--- config.mk ---
export PLATFORM = ihp-sg13g2
export DESIGN_NAME = mem_access_unit
export DESIGN_NICKNAME = d
export VERILOG_FILES = /design/src/rtl/mips_defs.sv /design/src/rtl/load_align.sv /design/src/rtl/mem_access_unit.sv
export SDC_FILE = /design/constraint.sdc
export NUM_CORES = 1
export LEC_CHECK = 0
export BUFFER_PORTS_ARGS = -buffer_cell sg13g2_buf_2
export CAP_MARGIN = 25
export CORE_ASPECT_RATIO = 1.4
export CORE_MARGIN = 20
export CORE_UTILIZATION = 44
export DETAILED_ROUTE_END_ITERATION = 8
export PLACE_DENSITY = 0.7
export SYNTH_ARGS = -nofsm -noshare
export SYNTH_HDL_FRONTEND = slang
export SYNTH_SLANG_ARGS = --single-unit
--- constraint.sdc ---
create_clock -name clk -period 1.27 [get_ports clk]
set_input_delay 0.0635 -clock clk [delete_from_list [all_inputs] [get_ports clk]]
set_output_delay 0.0635 -clock clk [all_outputs]
set_load 0.005 [all_outputs]
--- src/rtl/mips_defs.sv ---
// Shared MIPS pipeline definitions: memory ALU op codes, MEM-stage FSM states
// and the lane/alignment helpers used when issuing data bus transactions.
package mips_defs;

  localparam logic [7:0] ALUOP_BUBBLE = 8'h11;
  localparam logic [7:0] ALUOP_LB     = 8'h90;
  localparam logic [7:0] ALUOP_LBU    = 8'h91;
  localparam logic [7:0] ALUOP_LH     = 8'h92;
  localparam logic [7:0] ALUOP_LHU    = 8'h93;
  localparam logic [7:0] ALUOP_LW     = 8'h94;
  localparam logic [7:0] ALUOP_SB     = 8'h98;
  localparam logic [7:0] ALUOP_SH     = 8'h99;
  localparam logic [7:0] ALUOP_SW     = 8'h9A;

  localparam int unsigned TIMEOUT = 255;

  typedef enum logic [1:0] {
    IDLE = 2'd0,
    BUSY = 2'd1,
    DONE = 2'd2
  } mem_state_t;

  function automatic logic is_load(input logic [7:0] op);
    return op inside {ALUOP_LB, ALUOP_LBU, ALUOP_LH, ALUOP_LHU, ALUOP_LW};
  endfunction

  function automatic logic is_store(input logic [7:0] op);
    return op inside {ALUOP_SB, ALUOP_SH, ALUOP_SW};
  endfunction

  function automatic logic misaligned(input logic [7:0] op, input logic [1:0] addr_lo);
    case (op)
      ALUOP_LH, ALUOP_LHU, ALUOP_SH: return addr_lo[0];
      ALUOP_LW, ALUOP_SW:            return |addr_lo;
      default:                       return 1'b0;
    endcase
  endfunction

  // Little-endian lane enables: byte 0 lives in bits [7:0].
  function automatic logic [3:0] byte_enable(input logic [7:0] op, input logic [1:0] addr_lo);
    case (op)
      ALUOP_LB, ALUOP_LBU, ALUOP_SB: return 4'b0001 << addr_lo;
      ALUOP_LH, ALUOP_LHU, ALUOP_SH: return addr_lo[1] ? 4'b1100 : 4'b0011;
      default:                       return 4'b1111;
    endcase
  endfunction

  function automatic logic [31:0] store_data(input logic [7:0] op, input logic [31:0] din);
    case (op)
      ALUOP_SB: return {4{din[7:0]}};
      ALUOP_SH: return {2{din[15:0]}};
      default:  return din;
    endcase
  endfunction

endpackage

--- src/rtl/load_align.sv ---
// Picks the addressed byte/halfword out of a bus read word and extends it
// to 32 bits according to the load op.
module load_align
  import mips_defs::*;
(
  input  logic [7:0]  op,
  input  logic [1:0]  addr,
  input  logic [31:0] rdata,
  output logic [31:0] data
);

  logic [7:0]  w_byte;
  logic [15:0] w_half;

  // NOTE: every output of a combinational block gets a value on every path,
  // otherwise synthesis infers a latch.
  always_comb begin
    w_byte = rdata[{addr, 3'b000} +: 8];
    w_half = addr[1] ? rdata[31:16] : rdata[15:0];
    case (op)
      ALUOP_LB:  data = {{24{w_byte[7]}}, w_byte};
      ALUOP_LBU: data = {24'h0, w_byte};
      ALUOP_LH:  data = {{16{w_half[15]}}, w_half};
      ALUOP_LHU: data = {16'h0, w_half};
      default:   data = rdata;
    endcase
  end

endmodule

--- src/rtl/mem_access_unit.sv ---
// MEM stage: issues loads/stores on the data bus, stalls upstream while a
// transaction is outstanding, and registers the MEM/WB fields.
module mem_access_unit
  import mips_defs::*;
(
  input  logic        clk,
  input  logic        rst_n,
  input  logic [7:0]  mem_aluop,
  input  logic [4:0]  mem_wa,
  input  logic        mem_wreg,
  input  logic        mem_mreg,
  input  logic        mem_whilo,
  input  logic [63:0] mem_hilo,
  input  logic [31:0] mem_wd,
  input  logic [31:0] mem_din,
  output logic        dbus_req,
  output logic        dbus_we,
  output logic [31:0] dbus_addr,
  output logic [3:0]  dbus_be,
  output logic [31:0] dbus_wdata,
  input  logic        dbus_ack,
  input  logic [31:0] dbus_rdata,
  output logic [4:0]  wb_wa,
  output logic        wb_wreg,
  output logic [31:0] wb_wd,
  output logic        wb_whilo,
  output logic [63:0] wb_hilo,
  output logic        stall_req,
  output logic        addr_err,
  output logic        bus_err
);

  mem_state_t  r_state;
  logic [7:0]  r_cnt;
  logic [7:0]  r_op;
  logic [1:0]  r_addr_lo;
  logic [31:0] r_wd;
  logic [31:0] r_rdata;
  logic [4:0]  r_wa;
  logic        r_wreg;
  logic        r_whilo;
  logic [63:0] r_hilo;
  logic        r_timeout;

  logic        r_dbus_req;
  logic        r_dbus_we;
  logic [31:0] r_dbus_addr;
  logic [3:0]  r_dbus_be;
  logic [31:0] r_dbus_wdata;

  logic [4:0]  r_wb_wa;
  logic        r_wb_wreg;
  logic [31:0] r_wb_wd;
  logic        r_wb_whilo;
  logic [63:0] r_wb_hilo;
  logic        r_addr_err;
  logic        r_bus_err;

  logic        w_is_mem;
  logic        w_misaligned;
  logic        w_issue;
  logic [31:0] w_load_data;
  logic        w_unused;

  // The load/store decision comes from the op code alone; mem_mreg is redundant here.
  assign w_unused     = mem_mreg;
  assign w_is_mem     = is_load(mem_aluop) | is_store(mem_aluop);
  assign w_misaligned = misaligned(mem_aluop, mem_wd[1:0]);
  assign w_issue      = (r_state == IDLE) & w_is_mem & ~w_misaligned;
  assign stall_req    = rst_n & (w_issue | (r_state == BUSY));

  load_align u_load_align (
    .op    (r_op),
    .addr  (r_addr_lo),
    .rdata (r_rdata),
    .data  (w_load_data)
  );

  // NOTE: sequential state uses non-blocking assignments so every register
  // samples the pre-edge values; the reset is asynchronous and clears all state.
  always_ff @(posedge clk or negedge rst_n) begin
    if (!rst_n) begin
      r_state      <= IDLE;
      r_cnt        <= 8'd0;
      r_op         <= 8'd0;
      r_addr_lo    <= 2'd0;
      r_wd         <= 32'd0;
      r_rdata      <= 32'd0;
      r_wa         <= 5'd0;
      r_wreg       <= 1'b0;
      r_whilo      <= 1'b0;
      r_hilo       <= 64'd0;
      r_timeout    <= 1'b0;
      r_dbus_req   <= 1'b0;
      r_dbus_we    <= 1'b0;
      r_dbus_addr  <= 32'd0;
      r_dbus_be    <= 4'd0;
      r_dbus_wdata <= 32'd0;
      r_wb_wa      <= 5'd0;
      r_wb_wreg    <= 1'b0;
      r_wb_wd      <= 32'd0;
      r_wb_whilo   <= 1'b0;
      r_wb_hilo    <= 64'd0;
      r_addr_err   <= 1'b0;
      r_bus_err    <= 1'b0;
    end else begin
      r_addr_err <= 1'b0;
      r_bus_err  <= 1'b0;
      case (r_state)
        IDLE: begin
          r_wb_wa   <= mem_wa;
          r_wb_wd   <= mem_wd;
          r_wb_hilo <= mem_hilo;
          if (w_is_mem) begin
            // Memory ops never write back on this edge: either they are
            // issued (result arrives after DONE) or they fault.
            r_wb_wreg  <= 1'b0;
            r_wb_whilo <= 1'b0;
            if (w_misaligned) begin
              r_addr_err <= 1'b1;
            end else begin
              r_state      <= BUSY;
              r_cnt        <= 8'd0;
              r_timeout    <= 1'b0;
              r_op         <= mem_aluop;
              r_addr_lo    <= mem_wd[1:0];
              r_wd         <= mem_wd;
              r_wa         <= mem_wa;
              r_wreg       <= mem_wreg;
              r_whilo      <= mem_whilo;
              r_hilo       <= mem_hilo;
              r_dbus_req   <= 1'b1;
              r_dbus_we    <= is_store(mem_aluop);
              r_dbus_addr  <= {mem_wd[31:2], 2'b00};
              r_dbus_be    <= byte_enable(mem_aluop, mem_wd[1:0]);
              r_dbus_wdata <= is_store(mem_aluop) ? store_data(mem_aluop, mem_din) : 32'd0;
            end
          end else begin
            r_wb_wreg  <= mem_wreg;
            r_wb_whilo <= mem_whilo;
          end
        end

        BUSY: begin
          if (dbus_ack || (r_cnt == 8'(TIMEOUT - 1))) begin
            r_state      <= DONE;
            r_dbus_req   <= 1'b0;
            r_dbus_we    <= 1'b0;
            r_dbus_addr  <= 32'd0;
            r_dbus_be    <= 4'd0;
            r_dbus_wdata <= 32'd0;
            if (dbus_ack) begin
              r_rdata <= dbus_rdata;
            end else begin
              r_timeout <= 1'b1;
              r_bus_err <= 1'b1;
            end
          end else begin
            r_cnt <= r_cnt + 8'd1;
          end
        end

        DONE: begin
          r_wb_wa    <= r_wa;
          r_wb_wd    <= is_load(r_op) ? w_load_data : r_wd;
          r_wb_hilo  <= r_hilo;
          r_wb_wreg  <= r_wreg & ~r_timeout;
          r_wb_whilo <= r_whilo & ~r_timeout;
          r_cnt      <= 8'd0;
          r_state    <= IDLE;
        end

        default: r_state <= IDLE;
      endcase
    end
  end

  assign dbus_req   = r_dbus_req;
  assign dbus_we    = r_dbus_we;
  assign dbus_addr  = r_dbus_addr;
  assign dbus_be    = r_dbus_be;
  assign dbus_wdata = r_dbus_wdata;
  assign wb_wa      = r_wb_wa;
  assign wb_wreg    = r_wb_wreg;
  assign wb_wd      = r_wb_wd;
  assign wb_whilo   = r_wb_whilo;
  assign wb_hilo    = r_wb_hilo;
  assign addr_err   = r_addr_err;
  assign bus_err    = r_bus_err;

endmodule

==> results.yml, run 1 <==
clock_tree:
  clock_latency_ns: 0.28
  clockBufferDepth: 3
  cts_tree: "done"
  cts_made_buffers: 50
  clk_pin_slew_ns: 0.03
  cts_root_buffer: "buf_16"
  cts_max_level: 3
  clock_sinks: 327
floorplan:
  dieArea_sq_mm: 0.0859
  coreArea_sq_mm: 0.0628
  ios: 355
  dieWidth_um: 253
  n_tap_cell: 0
  rows: 78
  initial_utilization_pct: 44.7
  die_h_um: 339
setup_path:
  worstPathArrival_ns: 1.42
  worst-setup-path-type: "reg -> reg"
  crit_path_start_kind: "flop"
  cp-end-kind: "flop"
  critPathRequiredTime_ns: 1.41
  crit_fanout: 7
outcome:
  outcome: "finished with violations"
  violations: "negative setup slack"
route:
  wl_per_cell_um: 32.0
  vias: 14000
  vias_per_cell: 6.19
  antenna_left: 0
  wl_um: 72300
  post-route-drc-count: 0
  first_pass_iters: 5
  drt_iter0_drc: 853
global_route:
  grt_pass1_wl_um: 106000
  first_global_vias: 14000
  antenna_found_initial: 0
  grt_max_degree: 9
  track_usage_pct: 10.7
  grt_overflow: 0
pwr:
  power_density_mw_per_mm2: 830
  peakVddDrop_mv: 14.6
  power_leakage_nw: 1910
timing:
  hold_viol_final: 0
  drv_fanout: 0
  setup_ws_ns: -0.00969
  fin_worst_skew_ns: 0.00830
  slew_violations: 0
  setup_viol: 2
  fmax_mhz: 781
  rsz0062_at_grt: "yes"
  min_period_ns: 1.28
  period_share_pct: 101
  worst_slew_margin_rel_pct: 88.7
  tightest_slew_ns: 0.282
placement:
  place_ws_ns: -0.0863
  gp_congestion: 0.573
  place_inst: 2039
  numPortBuffers: 351
  post-dp-hpwl_um: 54800
finish:
  fillers: 2993
  syn_to_final_growth_pct: 36.0
  stdcell_count: 2260
  fin_nets: 2433
  antenna_cells: 0
  drive_gt1_share_pct: 26.7
synthesis:
  syn_inst: 1503
  ys_ff_latch: 327
  ys_seq_area_share_pct: 57.1
  synth_top_area_share_pct: 57.1
  synthTopCellsByArea: "dfrbpq_1, mux2_1, o21ai_1, nand2_1, a21oi_1"
  yosysUniqueCellTypes: 38
  postSynthAreaPerCell_sq_um: 18.7
  synth_top_area_cell: "dfrbpq_1"
  synth-warning-count: 1
  syn_area_sq_mm: 0.0281
min_path:
  hold_path.class: "in -> reg"
flow_run:
  cap_violations: 0
==> metrics by stage <==
stage          utilization, %  total power [mW]  instance area (sq um)  hold WS [ns]  setup TNS, ns
6_report                 60.7              31.7                  38200        0.0406        -0.0191
5_1_grt                  60.7              32.7                  38200        0.0112          -5.72
4_1_cts                  59.8              31.5                  37500       0.00520        -0.0931
3_5_place_dp             51.7              21.5                  32500         0.252          -3.37
3_3_place_gp             51.7              21.4                  32500         0.254          -1.03
2_1_floorplan               -              19.4                  28100         0.159              0
==> registers in the layout (all words and copies together) (netlist names), 4 cells and up <==
signal      flops
r_wd           31
dbus_be         4
dbus_addr      30
r_op            8
r_rdata        32
r_wa            5
wb_hilo        64
r_cnt           8
r_hilo         64
wb_wa           5
dbus_wdata     32
wb_wd          32
==> worst max-delay path, cell delays in order (launching register included) <==
cell,delay (ns)
dfrbpq_2,0.19
nand4_1,0.16
or4_1,0.20
and2_1,0.09
nor2_2,0.07
and2_2,0.17
buf_16,0.10
buf_8,0.07
o21ai_1,0.08
==> layer usage <==
metal | up-vias | track usage (%) | wire (um)
Metal1 | 6925 | - | -
Metal5 | - | 0 | 3
Metal2 | 6570 | 27.5 | 38000
Metal3 | 480 | 15.6 | 29900
Metal4 | 4 | 1.06 | 4390
==> final cells by class <==
class | count | area, sq um | area share, %
clock inverter | 1 | 5.44 | 0.0143
tie | 2 | 14.5 | 0.0380
timing repair buffer | 815 | 8910 | 23.4
multi-input combinational | 969 | 10100 | 26.5
clock buffer | 57 | 2590 | 6.78
inverter | 89 | 490 | 1.28
sequential | 327 | 16000 | 42.0
==> placed cells by master, fill, tap and decap left out, drive strengths merged <==
cell / n
or2: 9
and4: 2
nand3: 12
dlygate4sd3: 141
nand4: 6
nor4: 5
tielo: 2
and3: 3
a221oi: 11
and2: 78
o21ai: 223
nand2b: 10
nor3: 15
a21oi: 133
buf: 731
nand3b: 4
mux2: 121
a22oi: 42
nor2: 35
inv: 90
nand2: 180
or3: 2
nor2b: 45
or4: 2
dfrbpq: 327
a21o: 31
==> kinds of logic (layout without fill, tap and decap cells) <==
| group | Yosys count | in the layout | synth area share (%) |
|---|---|---|---|
| buf+inv | 206 | 962 | 7.49 |
| other cells | 1 | 2 | 0.0259 |
| flops | 327 | 327 | 57.1 |
| compound gates | 440 | 440 | 15.1 |
| simple gates | 408 | 408 | 12.4 |
| mux | 121 | 121 | 7.83 |
==> power breakdown <==
part           internal (mW)  switching [mW]
Combinational           2.46            2.14
Clock                   6.52            3.16
Sequential              16.6           0.852
Total                   25.5            6.15
==> repair_timing <==
action | 4_1_cts | 5_1_grt
pin swaps | 6 | 55
hold endpoints to repair | 228 | 0
hold buffers | 141 | 0
setup buffers | 5 | 18
endpoints found under the setup margin | 119 | 162
resized for setup | 20 | 100
==> final timing paths <==
kind,from,endpoint,slack [ns],cells past startpoint
worst max register to register,r_cnt[4],dbus_addr[12],-0.01,8
max in group asynchronous,rst_n,dbus_addr[9],0.57,5
worst min register to register,wb_hilo[34],wb_hilo[34],0.28,2
worst max-delay path,r_cnt[4],dbus_addr[12],-0.01,8
min in group asynchronous,rst_n,r_cnt[5],0.12,2
worst min-delay path,dbus_ack,bus_err,0.04,3
==> Yosys cell counts <==
cell / number
nor2_1: 33
nand4_1: 6
o21ai_1: 223
mux2_1: 121
buf_4: 15
a21oi_2: 1
nand2_2: 3
nand3b_1: 4
and2_2: 1
a221oi_1: 11
nor3_2: 5
a22oi_1: 42
buf_1: 66
or2_1: 9
nor2b_1: 45
nand2b_1: 10
nor4_1: 1
dfrbpq_1: 327
and4_2: 1
or3_2: 1
or3_1: 1
a21oi_1: 132
and4_1: 1
inv_1: 86
or4_1: 2
nor3_1: 10
nor2_2: 2
tielo: 1
nand2_1: 177
buf_2: 9
a21o_1: 31
nand3_1: 12
and2_1: 77
nor4_2: 4
inv_2: 3
and3_1: 3
buf_8: 18
buf_16: 9
No activity file was read; power rests on OpenSTA's default activity.
==> run 2: changes to the inputs <==
--- a/config.mk
+++ b/config.mk
@@ -14,4 +14,5 @@
 export PLACE_DENSITY = 0.7
 export SYNTH_ARGS = -nofsm -noshare
 export SYNTH_HDL_FRONTEND = slang
+export SYNTH_HIERARCHICAL = 1
 export SYNTH_SLANG_ARGS = --single-unit
==> run 2 against run 1 <==
Against the previous run: the run still ends with negative setup slack unresolved; largest cell class unchanged; critical endpoint is now wb_wd[27]; wire length decreased by 3.8%; register-to-register slack worse by 0.06 ns; flip-flop and latch count is the same; clock-buffer cell count stayed put; largest power group unchanged; synthesized area is 0.29% higher; power is 0.80% higher; critical path depth did not move; clock skew decreased by 0.0012 ns; combinational power is 9.8% higher.
==> results.yml, run 2 <==
floorplan:
  die_h_um: 339
  dieWidth_um: 254
  coreArea_sq_mm: 0.0628
  ios: 355
  dieArea_sq_mm: 0.0861
  rows: 78
  n_tap_cell: 0
  initial_utilization_pct: 44.8
min_path:
  hold_end: "r_wd[10]"
  hold_depth: 3
  hold_path.class: "in -> reg"
  min_from: "mem_wd[10]"
timing:
  worst_slew_margin_rel_pct: 89.5
  whs_ns: 0.0399
  setup_ws_ns: -0.0667
  setup_viol: 22
  drv_fanout: 0
  fmax_mhz: 748
  slew_violations: 0
  rsz0062_at_grt: "yes"
  tightest_slew_ns: 0.262
  hold_viol_final: 0
  fin_worst_skew_ns: 0.00715
  period_share_pct: 105
  min_period_ns: 1.34
clock_tree:
  clock_sinks: 327
  clk_pin_slew_ns: 0.03
  clockBufferDepth: 3
  clock_latency_ns: 0.28
  cts_max_level: 3
  cts_tree: "done"
  cts_made_buffers: 50
  cts_root_buffer: "buf_16"
setup_path:
  crit_path_start_kind: "flop"
  worstPathArrival_ns: 1.48
  crit_buf_inv: 1
  critPathSlowestCell: "dfrbpq_2"
  critPathRequiredTime_ns: 1.41
  max_stage_delay_ns: 0.20
  crit_fanout: 8
  worst-setup-path-type: "reg -> reg"
  path_cells: "mux2_1, a22oi_1, a21oi_2, buf_8, a21o_1, mux2_1, a21oi_1, o21ai_1"
  reg2reg_slack_ns: -0.07
  cp-end-kind: "flop"
  cpMostUsedCell: "mux2_1"
  crit_family: "compound AO/OA/AOI/OAI gates"
  r2r_end: "wb_wd[27]"
  reg2regPathDepth: 8
  r2r_start: "r_addr_lo[0]"
route:
  vias_per_cell: 6.09
  antenna_left: 0
  vias: 13500
  drt_iter0_drc: 819
  post-route-drc-count: 0
  first_pass_iters: 5
  wl_per_cell_um: 31.5
  wl_um: 69600
synthesis:
  yosysUniqueCellTypes: 33
  ys_ff_latch: 327
  synth_top_area_share_pct: 56.9
  syn_area_sq_mm: 0.0281
  postSynthAreaPerCell_sq_um: 19.2
  synthTopCellsByArea: "dfrbpq_1, mux2_1, o21ai_1, a21oi_1, nand2_1"
  syn_inst: 1469
  synth_top_area_cell: "dfrbpq_1"
  ys_seq_area_share_pct: 56.9
  yosysMostFrequentCell: "dfrbpq_1"
  synth_flop_cell: "dfrbpq_1"
  synth-warning-count: 4
  synth_common_cells: "dfrbpq_1, o21ai_1, mux2_1, nand2_1, a21oi_1"
global_route:
  grt_overflow: 0
  metal4_usage_pct: 0.179
  grt_use_metal2_pct: 27.7
  antenna_found_initial: 0
  grt_pass1_wl_um: 103000
  track_usage_pct: 10.3
  grtUsagemetal3_pct: 14.7
  first_global_vias: 13600
  grt.busiest_layer: "Metal2"
  grt_max_degree: 9
finish:
  final_cell_mix: "buf_2, dfrbpq_1, buf_1"
  utilization_pct: 61.2
  antenna_cells: 0
  drive_gt1_share_pct: 26.9
  final_common_cell: "buf_2"
  syn_to_final_growth_pct: 36.7
  fin_nets: 2385
pwr:
  peakVddDrop_mv: 8.11
  totalPowerFinal_mw: 31.9
  power_leakage_nw: 1900
  power_density_mw_per_mm2: 831
placement:
  post-dp-hpwl_um: 51800
  gp_congestion: 0.559
  numPortBuffers: 351
outcome:
  violations: "negative setup slack"
  outcome: "finished with violations"
flow_run:
  cap_violations: 0
==> run 2: cell count changes after synthesis, sizes merged, moves of 9 or more <==
cell and change:
a221oi -11, mux2 +58, nor2b -9, a21o +37, nand3 +35, nor2 -20
and2 +27, a22oi -24, o21ai -43, nand2 -45, inv -13
==> run 2: cell families (layout without fill, tap and decap cells) <==
| logic type | count (synthesis) | after routing | synth area share [%] |
|---|---|---|---|
| buffers and inverters | 189 | 931 | 6.20 |
| flip-flops | 327 | 327 | 56.9 |
| AO/OA/AOI/OAI | 392 | 392 | 13.7 |
| multiplexers | 179 | 179 | 11.5 |
| AND/OR/NAND/NOR | 381 | 381 | 11.6 |
| other | 1 | 2 | 0.0258 |
==> run 2: area by class of cell <==
type / count / area (sq um)
Fill cell: 2931 / 24400
Sequential cell: 327 / 16000
Multi-Input combinational cell: 952 / 10600
Timing Repair Buffer: 797 / 8840
Clock buffer: 57 / 2590
Inverter: 76 / 417
Tie cell: 2 / 14.5
Clock inverter: 1 / 5.44
==> run 2: repair_timing <==
action / in CTS / in global routing
setup endpoints to repair: 54 / 126
gates resized for setup: 35 / 68
pin swaps: 15 / 43
setup buffers: 16 / 10
endpoints found under the hold margin: 195 / 1
hold buffers: 127 / 1
==> run 2: worst max-delay path by stage <==
| stage | cells after the start | end | startpoint |
|---|---|---|---|
| detailed placement | 11 | dbus_wdata[23] | mem_aluop[6] |
| floorplan | 10 | r_hilo[0] | mem_aluop[6] |
| global placement | 7 | wb_wd[11] | r_op[7] |
| CTS | 8 | wb_wd[29] | r_addr_lo[0] |
| finish | 8 | wb_wd[27] | r_addr_lo[0] |
| global route | 8 | wb_wd[29] | r_addr_lo[0] |
==> run 2: metal layers <==
layer / wire length, um / share of wire (%)
Metal2: 39000 / 56
Metal3: 28400 / 41
Metal4: 2230 / 3.2
Metal5: 2 / 0.0029
==> run 2: per-stage QoR <==
stage	setup TNS (ns)	instances	area (sq um)	setup WS [ns]
floorplan	0	1470	28100	0.0341
global placement	-6.89	1997	32900	-0.0850
detailed placement	-12.19	2000	32900	-0.197
CTS	-0.207	2201	37900	-0.0489
global route	-6.31	2212	38500	-0.140
finish	-0.654	2212	38500	-0.0667
==> run 2: power by group <==
group	internal, mW	total (mW)	switching [mW]
combinational	2.91	5.04	2.12
sequential	16.4	17.2	0.769
clock	6.52	9.70	3.18
==> run 2: worst min-delay path, delay by kind of cell <==
family | cells | cell delay [ns]
AOI/OAI and AO/OA | 1 | 0.08
buffers and inverters | 1 | 0.06
and+or+nand+nor | 1 | 0.08
==> run 3: changes to the inputs <==
--- a/config.mk
+++ b/config.mk
@@ -6,12 +6,12 @@
 export NUM_CORES = 1
 export LEC_CHECK = 0
 export BUFFER_PORTS_ARGS = -buffer_cell sg13g2_buf_2
-export CAP_MARGIN = 25
+export CAP_MARGIN = 20
 export CORE_ASPECT_RATIO = 1.4
 export CORE_MARGIN = 20
 export CORE_UTILIZATION = 44
 export DETAILED_ROUTE_END_ITERATION = 8
-export PLACE_DENSITY = 0.7
+export PLACE_DENSITY = 0.68
 export SYNTH_ARGS = -nofsm -noshare
 export SYNTH_HDL_FRONTEND = slang
 export SYNTH_HIERARCHICAL = 1
==> constraint.sdc (replaced) <==
create_clock -name clk -period 1.45 [get_ports clk]
set_input_delay 0.0725 -clock clk [delete_from_list [all_inputs] [get_ports clk]]
set_output_delay 0.0725 -clock clk [all_outputs]
set_load 0.005 [all_outputs]
==> run 3 against run 2 <==
Against the previous run: the run now ends clean; cell count down 3.2%; utilization fell by 2.3 points; final area decreased by 3.8%; clock skew increased by 0.00055 ns; non-clock buffer count shrank 71; via count decreased by 4.0%; flip-flop and latch count unchanged; critical path type unchanged; highest routed layer unchanged.
==> results.yml, run 3 (synthesized netlist as in run 2, its figures left out) <==
outcome:
  outcome: "finished clean"
flow_run:
  cap_violations: 0
global_route:
  first_global_vias: 13300
  grt_max_degree: 9
  grt_pass1_wl_um: 98900
  track_usage_pct: 9.90
  antenna_found_initial: 0
  grt_overflow: 0
pwr:
  power_density_mw_per_mm2: 740
  power_leakage_nw: 1930
  peakVddDrop_mv: 12.7
  totalPowerFinal_mw: 27.4
setup_path:
  worstPathArrival_ns: 1.50
  r2r_end: "wb_wd[2]"
  reg2reg_slack_ns: 0.1
  critPathRequiredTime_ns: 1.60
  reg2regPathDepth: 9
  critPathLaunch: "r_op[7]"
  crit_path_start_kind: "flop"
  crit_fanout: 7
  r2r_start: "r_op[7]"
  critPathCapture: "wb_wd[2]"
  worst-setup-path-type: "reg -> reg"
  cp-end-kind: "flop"
timing:
  tightest_slew_ns: 0.263
  setup_viol: 0
  fmax_mhz: 739
  fin_worst_skew_ns: 0.00769
  hold_viol_final: 0
  slew_violations: 0
  min_period_ns: 1.35
  worst_slew_margin_rel_pct: 89.5
  finalSetupTns_ns: 0
  drv_fanout: 0
  period_share_pct: 93.3
route:
  wl_um: 66100
  wl_metal3_um: 27800
  drt_iter0_drc: 749
  wl_per_cell_um: 30.9
  dr_wl_metal4_um: 1660
  vias: 12900
  antenna_left: 0
  post-route-drc-count: 0
  metal2Wirelength_um: 36600
  first_pass_iters: 5
  vias_per_cell: 6.03
placement:
  post-dp-hpwl_um: 51100
  numPortBuffers: 351
  gp_congestion: 0.564
clock_tree:
  clockBufferDepth: 3
  cts_tree: "done"
  cts_root_buffer: "buf_16"
  cts_max_level: 3
  clock_latency_ns: 0.28
  clock_sinks: 327
  clk_pin_slew_ns: 0.03
  cts_made_buffers: 50
finish:
  syn_to_final_growth_pct: 31.4
  drive_gt1_share_pct: 22.9
  final_cell_mix: "buf_2, dfrbpq_1, buf_1"
  fin_nets: 2314
  final_common_cell: "buf_2"
  antenna_cells: 0
floorplan:
  coreArea_sq_mm: 0.0628
  die_h_um: 339
  dieArea_sq_mm: 0.0861
  initial_utilization_pct: 44.8
  ios: 355
  rows: 78
  n_tap_cell: 0
  dieWidth_um: 254
min_path:
  hold_path.class: "in -> reg"
-- run 3: cell count changes in the layout (fill, tap and decap cells not counted), moves of 9 or more --
| cell | before | now |
|---|---|---|
| a21oi_1 | 93 | 123 |
| a21oi_2 | 33 | 3 |
| buf_1 | 191 | 182 |
| buf_2 | 407 | 383 |
| buf_8 | 47 | 23 |
-- run 3: area by class of cell --
cell class,instances,area (sq um)
tie cells,2,14.5
clock inverters,1,5.44
fillers,3119,25900
inverters,76,414
repair buffers,726,7570
multi-input cells,952,10400
clock buffers,57,2590
flip-flops and latches,327,16000
-- run 3: worst min path at each step --
stage | slack, ns | cells after the start | end | from
6_report | 0.04 | 3 | r_wd[18] | mem_wd[18]
5_1_grt | 0.003 | 3 | dbus_addr[19] | mem_wd[19]
4_1_cts | 0.00001 | 2 | r_hilo[51] | mem_hilo[51]
3_5_place_dp | 0.26 | 3 | dbus_addr[30] | mem_wd[30]
3_3_place_gp | 0.25 | 3 | r_wd[30] | mem_wd[30]
2_1_floorplan | 0.14 | 1 | bus_err | dbus_ack
-- run 3: metal layers --
metal	vias to the layer above	part of all wire, %	track usage (%)
Metal1	6639	-	-
Metal2	6044	55	26.0
Metal3	232	42	14.6
Metal4	4	2.5	0.224
Metal5	-	0.0045	0
-- run 3: what timing repair did --
action                                  4_1_cts  5_1_grt
setup buffers                                 0        8
endpoints found under the setup margin        0       41
resized for setup                             0        9
hold buffers                                123        3
hold endpoints to repair                    171        4
-- run 3: critical path: stages (launching register included) --
cell	delay, ns
dfrbpq_1	0.19
and2_2	0.12
and3_2	0.18
buf_4	0.13
o21ai_1	0.08
buf_4	0.11
a22oi_1	0.09
mux2_1	0.13
a21oi_1	0.09
o21ai_1	0.10
-- run 3: per-stage QoR --
| stage | hold slack [ns] | util, % | setup slack (ns) | instances | cell area, sq um |
|---|---|---|---|---|---|
| after global placement | 0.254 | 51.3 | 0.0302 | 1949 | 32200 |
| after floorplan | 0.140 | - | 0.205 | 1470 | 28100 |
| after global routing | 0.00332 | 58.9 | -0.00627 | 2141 | 37000 |
| final | 0.0400 | 58.9 | 0.0969 | 2141 | 37000 |
| after detailed placement | 0.258 | 51.3 | -0.00153 | 1949 | 32200 |
| after CTS | 0.0000117 | 58.6 | 0.00186 | 2130 | 36800 |
-- run 3: where the power goes --
| part | internal, mW | switching [mW] |
|---|---|---|
| logic | 2.18 | 1.64 |
| registers | 14.4 | 0.686 |
| clock network | 5.71 | 2.77 |
| total | 22.3 | 5.09 |
